**src/rtl/rgb_frame_sequencer.sv**
```systemverilog
// Frame-level controller for the RGB pixel datapath: counts beats and lines,
// regenerates t_last/start-of-frame and steers each frame to passthrough or convert.
module rgb_frame_sequencer #(
  parameter int DATA_WIDTH = 64,
  parameter int DEST_WIDTH = 1,
  parameter int USER_WIDTH = 1,
  parameter int ID_WIDTH   = 1,
  parameter int CNT_WIDTH  = 16
) (
  input  logic                    aclk,
  input  logic                    areset,
  input  logic                    cfg_start,
  input  logic                    cfg_abort,
  input  logic                    cfg_mode,
  input  logic [CNT_WIDTH-1:0]    cfg_line_beats,
  input  logic [CNT_WIDTH-1:0]    cfg_lines,
  output logic                    busy,
  output logic                    done,
  output logic                    aborted,
  output logic                    err_odd,
  output logic                    err_sync,
  output logic [CNT_WIDTH-1:0]    frame_cnt,
  input  logic                    src_t_valid,
  output logic                    src_t_ready,
  input  logic [DATA_WIDTH-1:0]   src_t_data,
  input  logic [DATA_WIDTH/8-1:0] src_t_keep,
  input  logic [DATA_WIDTH/8-1:0] src_t_strb,
  input  logic                    src_t_last,
  output logic                    m_pass_t_valid,
  input  logic                    m_pass_t_ready,
  output logic [DATA_WIDTH-1:0]   m_pass_t_data,
  output logic [DATA_WIDTH/8-1:0] m_pass_t_keep,
  output logic [DATA_WIDTH/8-1:0] m_pass_t_strb,
  output logic                    m_pass_t_last,
  output logic [DEST_WIDTH-1:0]   m_pass_t_dest,
  output logic [ID_WIDTH-1:0]     m_pass_t_id,
  output logic [USER_WIDTH-1:0]   m_pass_t_user,
  output logic                    m_conv_t_valid,
  input  logic                    m_conv_t_ready,
  output logic [DATA_WIDTH-1:0]   m_conv_t_data,
  output logic [DATA_WIDTH/8-1:0] m_conv_t_keep,
  output logic [DATA_WIDTH/8-1:0] m_conv_t_strb,
  output logic                    m_conv_t_last,
  output logic [DEST_WIDTH-1:0]   m_conv_t_dest,
  output logic [ID_WIDTH-1:0]     m_conv_t_id,
  output logic [USER_WIDTH-1:0]   m_conv_t_user
);

  typedef enum logic [1:0] {IDLE, RUN, DONE} state_t;

  state_t                 state_q, state_d;
  logic                   mode_q;
  logic [CNT_WIDTH-1:0]   line_beats_q, lines_q;
  logic [CNT_WIDTH-1:0]   beat_cnt, line_cnt;
  logic                   run, sel_ready, xfer, line_end, last_line, sof, cfg_zero;

  assign cfg_zero  = (cfg_line_beats == '0) || (cfg_lines == '0);
  assign line_end  = (beat_cnt == line_beats_q - CNT_WIDTH'(1));
  assign last_line = (line_cnt == lines_q - CNT_WIDTH'(1));
  assign sof       = (beat_cnt == '0) && (line_cnt == '0);
  // Gating with areset keeps a reset cycle from ever completing a handshake.
  assign run       = (state_q == RUN) && !areset;
  assign sel_ready = mode_q ? m_conv_t_ready : m_pass_t_ready;
  assign xfer      = src_t_valid && src_t_ready;

  assign busy = (state_q == RUN);
  assign done = (state_q == DONE);

  always_ff @(posedge aclk) begin
    if (areset) state_q <= IDLE;
    else        state_q <= state_d;
  end

  // NOTE: every always_comb output gets a default first so no path can infer a latch.
  always_comb begin
    state_d = state_q;
    unique case (state_q)
      IDLE: begin
        if (cfg_start) begin
          if (cfg_zero)                            state_d = DONE;
          else if (cfg_mode && cfg_line_beats[0])  state_d = IDLE;
          else                                     state_d = RUN;
        end
      end
      RUN: begin
        if (cfg_abort)                             state_d = IDLE;
        else if (xfer && line_end && last_line)    state_d = DONE;
      end
      DONE:    state_d = IDLE;
      default: state_d = IDLE;
    endcase
  end

  // The stream path is purely combinational; only the selected master sees the beat.
  always_comb begin
    src_t_ready    = run && sel_ready;
    m_pass_t_valid = run && !mode_q && src_t_valid;
    m_conv_t_valid = run && mode_q && src_t_valid;
    m_pass_t_data  = src_t_data;
    m_conv_t_data  = src_t_data;
    m_pass_t_keep  = src_t_keep;
    m_conv_t_keep  = src_t_keep;
    m_pass_t_strb  = src_t_strb;
    m_conv_t_strb  = src_t_strb;
    m_pass_t_last  = run && !mode_q && line_end;
    m_conv_t_last  = run && mode_q && line_end;
    m_pass_t_dest  = '0;
    m_conv_t_dest  = '0;
    m_pass_t_id    = '0;
    m_conv_t_id    = '0;
    m_pass_t_user  = '0;
    m_conv_t_user  = '0;
    m_pass_t_user[0] = run && !mode_q && sof;
    m_conv_t_user[0] = run && mode_q && sof;
  end

  // NOTE: sequential state uses non-blocking assignments so every register samples pre-edge values.
  always_ff @(posedge aclk) begin
    if (areset) begin
      mode_q       <= 1'b0;
      line_beats_q <= '0;
      lines_q      <= '0;
      beat_cnt     <= '0;
      line_cnt     <= '0;
      aborted      <= 1'b0;
      err_odd      <= 1'b0;
      err_sync     <= 1'b0;
      frame_cnt    <= '0;
    end else begin
      aborted <= 1'b0;
      unique case (state_q)
        IDLE: begin
          if (cfg_start) begin
            mode_q       <= cfg_mode;
            line_beats_q <= cfg_line_beats;
            lines_q      <= cfg_lines;
            beat_cnt     <= '0;
            line_cnt     <= '0;
            err_odd      <= !cfg_zero && cfg_mode && cfg_line_beats[0];
            err_sync     <= 1'b0;
          end
        end
        RUN: begin
          if (xfer) begin
            if (src_t_last && !line_end) err_sync <= 1'b1;
            if (line_end) begin
              beat_cnt <= '0;
              line_cnt <= last_line ? '0 : line_cnt + CNT_WIDTH'(1);
            end else begin
              beat_cnt <= beat_cnt + CNT_WIDTH'(1);
            end
          end
          if (cfg_abort) begin
            beat_cnt <= '0;
            line_cnt <= '0;
            aborted  <= 1'b1;
          end
        end
        DONE:    frame_cnt <= frame_cnt + CNT_WIDTH'(1);
        default: ;
      endcase
    end
  end

endmodule

```
**config.mk**
```make
export PLATFORM = ihp-sg13g2
export DESIGN_NAME = rgb_frame_sequencer
export DESIGN_NICKNAME = d
export VERILOG_FILES = /design/src/rtl/rgb_frame_sequencer.sv
export SDC_FILE = /design/constraint.sdc
export NUM_CORES = 1
export LEC_CHECK = 0
export BUFFER_PORTS_ARGS = -buffer_cell sg13g2_buf_1
export CAP_MARGIN = 20
export CORE_ASPECT_RATIO = 1.1
export CORE_UTILIZATION = 54
export CTS_CLUSTER_SIZE = 4
export DETAILED_ROUTE_END_ITERATION = 7
export PLACE_DENSITY = 0.88
export SETUP_SLACK_MARGIN = 0.05
export SYNTH_ARGS = -nofsm -noshare
export SYNTH_HDL_FRONTEND = slang
export SYNTH_SLANG_ARGS = --single-unit
```
**constraint.sdc**
```tcl
create_clock -name aclk -period 3.05 [get_ports aclk]
set_input_delay 0.4575 -clock aclk [delete_from_list [all_inputs] [get_ports aclk]]
set_output_delay 0.4575 -clock aclk [all_outputs]
set_load 0.005 [all_outputs]
```
After elaboration in Yosys (flattened, before gate mapping)
Index checks and enable logic that the tools add are counted.

word-level totals
  flip-flop bits (word level) = 86
  input bits = 121
  word-level logic and storage cells = 83
  output and inout bits = 192

cells by class
  bitwise operators = 1
  equality and inequality tests = 10
  multiplexer cells = 22
  add/sub/neg operators = 5
  reduce and logical (&&, ||, !) cells = 35

operators with widths
  kind                                                 count
  2-to-1 mux 16 bit                                    8
  zero test 16 bit                                     4
  one-hot mux 16 bit (2 select lines)                  2
  adder 16 x 1 -> 16 bit, second input constant        3
  equality test 16 bit                                 2
  subtractor 16 x 1 -> 16 bit, second input constant   2
  logical AND 1 bit                                    18
  != test 3 x 2 -> 1 bit, second input constant        3
  2-to-1 mux 2 bit                                     4
  AND reduction 4 bit                                  2
  2-to-1 mux 1 bit                                     6
  zero test 1 bit                                      4
  != test 2 x 1 -> 1 bit, second input constant        2
  one-hot mux 2 bit (2 select lines)                   1
  AND reduction 2 bit                                  2
  AND reduction 3 bit                                  1
  equality test 2 x 1 -> 1 bit, second input constant  1
  equality test 2 bit, second input constant           1
  zero test 2 bit                                      1
  != test 2 bit, second input constant                 1
  one-hot mux 1 bit (2 select lines)                   1
  nonzero test 2 bit                                   1
  OR reduction 2 bit                                   1
  logical OR 1 bit                                     1
  NOT 1 bit                                            1

Depth between registers and ports, before layout
Gate-level depths: netlist of run 1.

  depth after elaboration = 9
  gate-level depth with buffers = 12
  gate-level depth less buffers = 8

Worst setup path before layout of run 1
OpenSTA, ideal clock, no wires.

  path type = flip-flop to output port
  from = reg line_beats_q[0]
  to = out m_conv_t_last
  path slack = 1.061 ns
  stages on the path, launching flop included = 11
  path buffers = 3
  arrival time = 1.532 ns
  required time = 2.592 ns
  cell sequence = dfrbpq_1 > buf_8 > nor4_2 > and3_1 > buf_8 > a21oi_1 > nor4_2 > nand4_1 > nor4_2 > buf_8 > and2_1

between the ends
  longest elaborated chain between the ends = 3

RTL lines
  element                      RTL line  text
  start: declaration           53        logic [CNT_WIDTH-1:0] line_beats_q, lines_q;
  start signal: assignment     135       line_beats_q <= cfg_line_beats;
  subtractor 16 x 1 -> 16 bit  58        assign line_end = (beat_cnt == line_beats_q - CNT_WIDTH'(1));
  equality test 16 bit         58
  logical AND 1 bit            106       m_conv_t_last = run && mode_q && line_end;
  end: declaration             43        output logic m_conv_t_last,

Every way passes these cells.

Worst setup path after layout of run 1
  from = reg line_beats_q[0]
  to = out m_pass_t_last

between the ends
  longest elaborated chain between the ends = 3

RTL lines
  element                      RTL line  text
  subtractor 16 x 1 -> 16 bit  58
  equality test 16 bit         58
  logical AND 1 bit            105       m_pass_t_last = run && !mode_q && line_end;
  end: declaration             34        output logic m_pass_t_last,

Every way passes these cells.

==> flow_summary.json, run 1 <==
{
  "finalSetupViolCount": 0,
  "wl_metal2_mm": 10.8,
  "synthCells": 853,
  "dp_cells": 820,
  "synth_ff_type": "dfrbpq_1",
  "yosysTopAreaCell": "dfrbpq_1",
  "critPathMaxStageDelay_ns": 0.30,
  "cts_setup_buffers": 0,
  "drt-total-wl_mm": 20.7,
  "skew_ns": 0.00657,
  "synth_warnings": 1,
  "via_per_inst": 6.13,
  "drtPass1Iterations": 5,
  "syn_area_um2": 11400,
  "fin_area_um2": 11800,
  "crit_slowest_cell": "nor4_2",
  "grtUsageTotal": 0.0852,
  "yosysSeqAreaShare": 0.368,
  "crit_fanout": 6,
  "yosys.area_share.simple": 0.301,
  "worstPathRequired_ns": 2.59,
  "reg2reg_slack_ns": 0.89,
  "final_core_util": 0.564,
  "critPathBufInv": 2,
  "n_antenna_cell": 0,
  "synth_comb_area_leader": "simple AND/OR/NAND/NOR gates",
  "clockBufferDepth": 2,
  "place_area_um2": 11000,
  "num_vias": 5190,
  "grt_pass1_vias": 5074,
  "crit_family": "simple AND/OR/NAND/NOR gates",
  "final_hold_viol_count": 0,
  "ys_seq_elements": 86,
  "cts_buffers": 17,
  "cts.clk_slew.worst_paths_ns": 0.03,
  "area_delta_synth_final_pct": 3.03,
  "rows": 40,
  "hpwl_mm": 16.4,
  "num_tap_cells": 0,
  "n_fill_cell": 1155,
  "ant_nets": 0,
  "finalWorstSetupSlack_ns": 0.540,
  "drt_iter0_markers": 434,
  "yosysMostFrequentCell": "buf_1",
  "failed_checks": "max-fanout violations",
  "outcome": "complete, but fails checks",
  "endpoint_kind": "primary output",
  "wl_metal4_mm": 1.20,
  "maxCapViolCount": 0,
  "cp_cell_sequence": "nor4_2, buf_1, and3_1, a21oi_1, nor4_2, nand4_1, nor4_2, and2_1, buf_1",
  "cp-start-kind": "flop",
  "wire_per_inst_um": 24.4,
  "crit_type": "reg2out",
  "clk_latency_ns": 0.30,
  "synth_xor_area_frac": 0.0672,
  "wl_metal3_mm": 8.61,
  "synth.cells.most_frequent": "207 x buf_1, 94 x nand2_1, 86 x dfrbpq_1",
  "fmax_mhz": 398,
  "synthMuxAreaShare": 0.0176,
  "slew-limit-headroom": 0.858,
  "io_buffers": 68,
  "p_leak_nw": 623,
  "synth_compound_area_frac": 0.0705,
  "synth.avg_cell_area_um2": 13.4,
  "start_util": 0.548,
  "antenna_found_initial": 0,
  "hold_class": "reg2reg",
  "post-place-ws_ns": 0.816,
  "htreeDepth": 4,
  "critPathMostFrequentCell": "nor4_2",
  "clock-sinks": 86,
  "final_nets": 960,
  "die_w_um": 174,
  "netlist_top_cells_area": "dfrbpq_1 37%, buf_1 13%, nand2_1 6.0%",
  "synth_top_area_share": 0.368,
  "cts_tree": "done",
  "ys_types": 38,
  "final-max-slew-violation-count": 0,
  "io_pins": 313,
  "tns_ns": 0,
  "cts_root_buffer": "buf_8",
  "routabilityCongestion": 0.535,
  "grt_setup_unrepaired": "no",
  "core_um2": 20900,
  "drc_errors": 0,
  "overflow": 0,
  "grt_first_pass_wirelength_mm": 32.7,
  "die_h_um": 188,
  "tightest_slew_ns": 0.356,
  "finalCritPeriodShare": 0.823,
  "die_area_um2": 32600,
  "arrival_ns": 2.05,
  "instances_no_fill": 847,
  "power.density_nw_per_um2": 252,
  "ctsHoldBuffers": 0,
  "drive_above_1_share": 0.0496,
  "drv_fanout": 1,
  "min_period_ns": 2.51,
  "cts_resized": 0,
  "vdd_ir_drop_max_uv": 14200,
  "grt_max_degree": 17
}
-- stage by stage --
step | total power (W) | hold WS, ns
6_report | 0.00298 | 0.292
3_5_place_dp | 0.00183 | 0.289
4_1_cts | 0.00299 | 0.297
3_3_place_gp | 0.00182 | 0.282
2_1_floorplan | 0.00183 | 0.281
5_1_grt | 0.00307 | 0.317
-- cell type report --
cell class / instances / area, um2 / share of cell area
multi-input cells: 514 / 5220 / 0.443
clock inverters: 10 / 54.4 / 0.00462
tie cells: 90 / 653 / 0.0554
flip-flops and latches: 86 / 4210 / 0.357
inverters: 24 / 131 / 0.0111
repair buffers: 106 / 769 / 0.0652
clock buffers: 17 / 749 / 0.0635
-- cells by family after synthesis --
logic type,after synthesis
flops,86
other cells,2
buf+inv,251
xor+xnor,53
compound gates,82
mux,11
simple gates,368
-- cell usage in the layout (no fill, tap or decap) --
cell / count
nand3b_1: 14
nor3_1: 20
nand2b_1: 11
inv_1: 34
a21o_1: 3
buf_8: 1
mux2_1: 10
tielo: 4
dfrbpq_1: 86
nor2b_1: 10
nor4_2: 6
and2_1: 15
tiehi: 86
nor2_1: 46
nor2b_2: 2
nor3_2: 1
or2_1: 7
buf_16: 16
a22oi_1: 2
xnor2_1: 30
buf_1: 106
o21ai_1: 22
and4_1: 6
xor2_1: 23
or3_1: 3
a21oi_1: 46
nor4_1: 24
and3_1: 6
mux2_2: 1
or3_2: 2
nor2_2: 12
a221oi_1: 8
nand2_1: 94
nand3_1: 57
a21oi_2: 1
nand4_1: 27
or4_1: 5
-- where the power goes --
part | switching [W] | internal (W) | total (W)
sequential | 0.0000244 | 0.00156 | 0.00159
combinational | 0.000144 | 0.0000914 | 0.000236
clock | 0.000359 | 0.000794 | 0.00115
total | 0.000528 | 0.00245 | 0.00298
-- tightest hold or removal path, stage by stage, from the launching register on --
cell      delay (ns)
dfrbpq_1        0.17
nand2_1         0.03
a21oi_1         0.05
-- path summary, 6_finish.rpt --
path,depth (start not counted),endpoint,from
setup / recovery,9,m_pass_t_last,line_beats_q[0]$_SDFFE_PP0P_
hold / removal,2,err_sync$_SDFFE_PP0P_,err_sync$_SDFFE_PP0P_
setup reg to reg,11,line_cnt[1]$_SDFFE_PP0P_,line_beats_q[0]$_SDFFE_PP0P_
hold reg to reg,2,err_sync$_SDFFE_PP0P_,err_sync$_SDFFE_PP0P_
-- metal layers --
layer	vias to the layer above	part of all wire	GRT usage
Metal1	2657	-	-
Metal2	2344	0.52	0.222
Metal5	-	0.00058	0
Metal3	187	0.42	0.126
Metal4	2	0.058	0.00441
-- state kept, by name, indices dropped and copies added, names as in the netlist --
register / count
line_beats_q: 16
line_cnt: 16
err_sync: 1
state_q: 2
mode_q: 1
beat_cnt: 16
aborted: 1
err_odd: 1
frame_cnt: 16
lines_q: 16
Power figures use the tool's default switching activity.
==> inputs of run 2 (changes only) <==
Settings changed: CORE_UTILIZATION 54 to 50, PLACE_DENSITY 0.88 to 0.83.
Clock period 3.05 ns to 2.35 ns, I/O delays scaled along.
==> flow_summary.json, run 2 (synthesis gave the netlist of run 1 again) <==
{
  "core_um2": 22200,
  "tns_ns": 0,
  "hold_start": "cfg_line_beats[7]",
  "fmax_mhz": 467,
  "min_period_ns": 2.14,
  "r2r-end": "line_cnt[2]$_SDFFE_PP0P_",
  "power.density_nw_per_um2": 327,
  "endpoint_kind": "primary output",
  "layout_commonest_cell": "buf_1",
  "finalCritPeriodShare": 0.910,
  "cts_buffers": 17,
  "failed_checks": "max-fanout violations",
  "regArea_um2": 4210,
  "num_tap_cells": 0,
  "htreeDepth": 4,
  "drt-total-wl_mm": 21.0,
  "clock-sinks": 86,
  "wl_metal3_mm": 8.94,
  "hold_class": "in2reg",
  "die_area_um2": 34700,
  "vdd_ir_drop_max_uv": 8180,
  "p_comb_frac": 0.081,
  "ctsHoldBuffers": 0,
  "wl_metal4_um": 844,
  "final-max-slew-violation-count": 0,
  "clk_latency_ns": 0.29,
  "power.switching_w": 0.000703,
  "drc_errors": 0,
  "wire_per_inst_um": 24.5,
  "cts_root_buffer": "buf_8",
  "crit_fanout": 6,
  "post-place-ws_ns": 0.316,
  "wl_metal2_mm": 11.2,
  "power_frac_seq": 0.530,
  "hpwl_mm": 16.7,
  "ant_nets": 0,
  "drive_above_1_share": 0.0561,
  "clockBufferDepth": 2,
  "timing.rr.start": "line_beats_q[7]$_SDFFE_PP0P_",
  "routabilityCongestion": 0.535,
  "final_nets": 969,
  "min_to": "line_beats_q[7]$_SDFFE_PP0P_",
  "reg2reg_slack_ns": 0.27,
  "final_hold_viol_count": 0,
  "drtPass1Iterations": 4,
  "finalWorstSetupSlack_ns": 0.211,
  "drt_iter0_markers": 332,
  "worstPathRequired_ns": 2.00,
  "grt_pass1_vias": 5131,
  "intPower_w": 0.00318,
  "drv_fanout": 1,
  "arrival_ns": 1.79,
  "tightest_slew_ns": 0.328,
  "skew_ns": 0.00277,
  "netSwitchingFraction": 0.181,
  "maxCapViolCount": 0,
  "die_w_um": 179,
  "cp-start-kind": "flop",
  "p_leak_nw": 702,
  "area_delta_synth_final_pct": 3.79,
  "grt_first_pass_wirelength_mm": 33.2,
  "num_vias": 5156,
  "rows": 41,
  "final_cell_mix": "112 x buf_1, 93 x nand2_1, 86 x dfrbpq_1, 86 x tiehi, 57 x nand3_1",
  "grt_setup_unrepaired": "no",
  "die_h_um": 194,
  "start_util": 0.515,
  "place_area_um2": 11000,
  "via_per_inst": 6.02,
  "p_clk_frac": 0.389,
  "outcome": "complete, but fails checks",
  "crit_type": "reg2out",
  "cts.clk_slew.worst_paths_ns": 0.03,
  "grt_max_degree": 17,
  "n_antenna_cell": 0,
  "cts_tree": "done",
  "min_path_cells": 3,
  "slew-limit-headroom": 0.869,
  "r2r_cells": 11,
  "io_buffers": 68,
  "multi_input_area_um2": 5230,
  "io_pins": 313,
  "finalSetupViolCount": 0,
  "fin_area_um2": 11900,
  "antenna_found_initial": 0,
  "n_fill_cell": 1262,
  "grtUsageTotal": 0.0824,
  "overflow": 0
}
## run 2: cell type report
cell class,count,area share
Multi-Input combinational cell,514,0.441
Sequential cell,86,0.355
Timing Repair Buffer,115,0.0712
Clock buffer,17,0.0631
Tie cell,90,0.0550
Inverter,24,0.0110
Clock inverter,10,0.00458
## run 2: per-stage QoR
step | power, W | instances | hold WS [ns] | utilization
floorplan | 0.00238 | 941 | 0.281 | -
finish | 0.00389 | 856 | 0.239 | 0.534
global placement | 0.00237 | 824 | 0.288 | 0.496
detailed placement | 0.00237 | 824 | 0.291 | 0.496
global route | 0.00401 | 856 | 0.217 | 0.534
CTS | 0.00390 | 851 | 0.219 | 0.532
## run 2: power by group through the flow
stage / Combinational (W) / Clock [W] / Sequential [W]
after floorplan: 0.000317 / 0 / 0.00206
after global placement: 0.000294 / 0 / 0.00207
after detailed placement: 0.000298 / 0 / 0.00208
after CTS: 0.000300 / 0.00154 / 0.00206
after global routing: 0.000351 / 0.00160 / 0.00206
final: 0.000315 / 0.00151 / 0.00206
## run 2: worst max-delay path by stage
stage,endpoint,slack [ns],cells past startpoint,start
detailed placement,beat_cnt[11]$_SDFFE_PP0P_,0.32,9,line_beats_q[0]$_SDFFE_PP0P_
global route,m_pass_t_last,0.09,11,line_beats_q[1]$_SDFFE_PP0P_
floorplan,m_conv_t_last,0.47,10,line_beats_q[0]$_SDFFE_PP0P_
global placement,beat_cnt[9]$_SDFFE_PP0P_,0.38,9,line_beats_q[0]$_SDFFE_PP0P_
CTS,m_pass_t_last,0.08,8,line_beats_q[0]$_SDFFE_PP0P_
finish,m_conv_t_last,0.21,9,line_beats_q[7]$_SDFFE_PP0P_
## run 2: what timing repair did
item / 4_1_cts / 5_1_grt
setup buffers: 0 / 5
resized for setup: 0 / 3
setup endpoints to repair: 0 / 2
## run 2: routing by layer
metal | up-vias | share of wire | track usage
Metal1 | 2678 | - | -
Metal2 | 2345 | 0.53 | 0.211
Metal3 | 133 | 0.43 | 0.124
Metal4 | 0 | 0.040 | 0.00465
Metal5 | - | 0 | 0
## run 2: worst max-delay path: stages, from the launching register on
cell,delay [ns]
dfrbpq_1,0.21
nor4_1,0.23
and3_2,0.21
buf_1,0.11
mux2_2,0.20
nor4_2,0.18
nor4_2,0.09
buf_2,0.10
and2_1,0.08
buf_1,0.08
==> inputs of run 3 (changes only) <==
Settings changed: CORE_ASPECT_RATIO 1.1 to 1.5, CORE_UTILIZATION 50 to 45, PLACE_DENSITY 0.83 to 0.78.
Clock period 2.35 ns to 1.9 ns, I/O delays scaled along.
==> flow_summary.json, run 3 (synthesis gave the netlist of run 1 again) <==
{
  "hold_class": "in2reg",
  "tightest_slew_ns": 0.305,
  "finalCritPeriodShare": 1.09,
  "start_util": 0.458,
  "outcome": "complete, but fails checks",
  "skew_ns": 0.00975,
  "slew-limit-headroom": 0.878,
  "n_antenna_cell": 0,
  "cts_tree": "done",
  "power.density_nw_per_um2": 391,
  "r2r-end": "line_cnt[0]$_SDFFE_PP0P_",
  "maxCapViolCount": 0,
  "grtUsageTotal": 0.0810,
  "overflow": 0,
  "fmax_mhz": 484,
  "crit_type": "reg2out",
  "final_cell_mix": "135 x buf_1, 93 x nand2_1, 86 x tiehi, 80 x dfrbpq_1, 57 x nand3_1",
  "reg2reg_slack_ns": 0,
  "cts.clk_slew.worst_paths_ns": 0.03,
  "finalSetupViolCount": 2,
  "die_h_um": 230,
  "io_pins": 313,
  "grt_pass1_vias": 5179,
  "n_fill_cell": 1484,
  "cts_root_buffer": "buf_8",
  "wire_per_inst_um": 25.3,
  "timing.rr.start": "line_beats_q[0]$_SDFFE_PP0P_",
  "vdd_ir_drop_max_uv": 3510,
  "min_path_cells": 3,
  "drt_iter0_markers": 416,
  "clk_latency_ns": 0.30,
  "r2r_cells": 13,
  "cts_buffers": 17,
  "final_hold_viol_count": 0,
  "final-max-slew-violation-count": 0,
  "area_delta_synth_final_pct": 8.67,
  "htreeDepth": 4,
  "crit_start": "line_beats_q[0]$_SDFFE_PP0P_",
  "ant_nets": 0,
  "drc_errors": 0,
  "tns_ns": -0.333,
  "rows": 51,
  "io_buffers": 68,
  "drt-total-wl_mm": 22.7,
  "hold_start": "cfg_line_beats[15]",
  "drv_fanout": 1,
  "antenna_found_initial": 0,
  "worstPathRequired_ns": 1.62,
  "routabilityCongestion": 0.575,
  "via_per_inst": 6.07,
  "grt_max_degree": 17,
  "clock-sinks": 86,
  "failed_checks": "max-fanout violations, negative setup slack",
  "drive_above_1_share": 0.0911,
  "clockBufferDepth": 2,
  "ctsHoldBuffers": 0,
  "final_nets": 1013,
  "num_vias": 5462,
  "die_area_um2": 38100,
  "die_w_um": 165,
  "finalWorstSetupSlack_ns": -0.167,
  "core_um2": 25000,
  "arrival_ns": 1.78,
  "grt_setup_unrepaired": "yes",
  "endpoint_kind": "primary output",
  "min_period_ns": 2.07,
  "min_to": "line_beats_q[15]$_SDFFE_PP0P_",
  "p_leak_nw": 843,
  "num_tap_cells": 0,
  "layout_commonest_cell": "buf_1",
  "crit_fanout": 5,
  "grt_first_pass_wirelength_mm": 34.7,
  "whs_ns": 0.166,
  "hpwl_mm": 18.1,
  "drtPass1Iterations": 5,
  "cp-start-kind": "flop"
}
run 3: power by group:
group          total, W  switching (W)  internal [W]
Clock           0.00187       0.000590       0.00128
Combinational  0.000454       0.000257      0.000197
Sequential      0.00254      0.0000312       0.00251
run 3: cell type report:
cell class	count	area (um2)	share of cell area
clock buffers	17	749	0.0602
clock inverters	10	54.4	0.00438
inverters	24	131	0.0105
flip-flops and latches	86	4220	0.340
repair buffers	159	1350	0.109
tie cells	90	653	0.0525
multi-input cells	514	5280	0.424
run 3: metal layers:
layer / wire [um] / global-route usage / vias to the layer above / share of wire
Metal1: - / - / 2757 / -
Metal2: 12900 / 0.231 / 2446 / 0.57
Metal3: 8250 / 0.100 / 259 / 0.36
Metal4: 1580 / 0.00714 / 0 / 0.070
Metal5: 0 / 0 / - / 0
run 3: how the worst max path moves through the flow:
stage                                      endpoint  slack, ns
after CTS                             m_pass_t_last      -0.11
after floorplan                       m_conv_t_last       0.08
after global placement    line_cnt[12]$_SDFFE_PP0P_       0.06
final                                 m_pass_t_last      -0.17
after global routing                  m_pass_t_last      -0.31
after detailed placement   line_cnt[8]$_SDFFE_PP0P_       0.03
run 3: repair_timing:
| action | 4_1_cts | 5_1_grt |
|---|---|---|
| pin swaps | 7 | 32 |
| resized for setup | 11 | 24 |
| cloned | 0 | 0 |
| setup buffers | 8 | 16 |
| setup endpoints to repair | 25 | 32 |
run 3: worst max-delay path, stage by stage (launching register included):
cell and delay (ns):
dfrbpq_2 0.20, nor4_2 0.15, buf_2 0.13, and3_1 0.15, a21oi_2 0.07, nor4_2 0.17, nand4_1 0.17, nor4_2 0.22
and2_1 0.14, buf_2 0.08
run 3: through the flow:
stage	power (W)	setup WS, ns	std cells	instance area, um2	util
detailed placement	0.00296	0.0337	850	11300	0.451
global placement	0.00295	0.0568	850	11300	0.451
global route	0.00501	-0.310	900	12400	0.498
floorplan	0.00294	0.0833	941	12100	-
CTS	0.00485	-0.109	885	12200	0.487
finish	0.00486	-0.167	900	12400	0.498
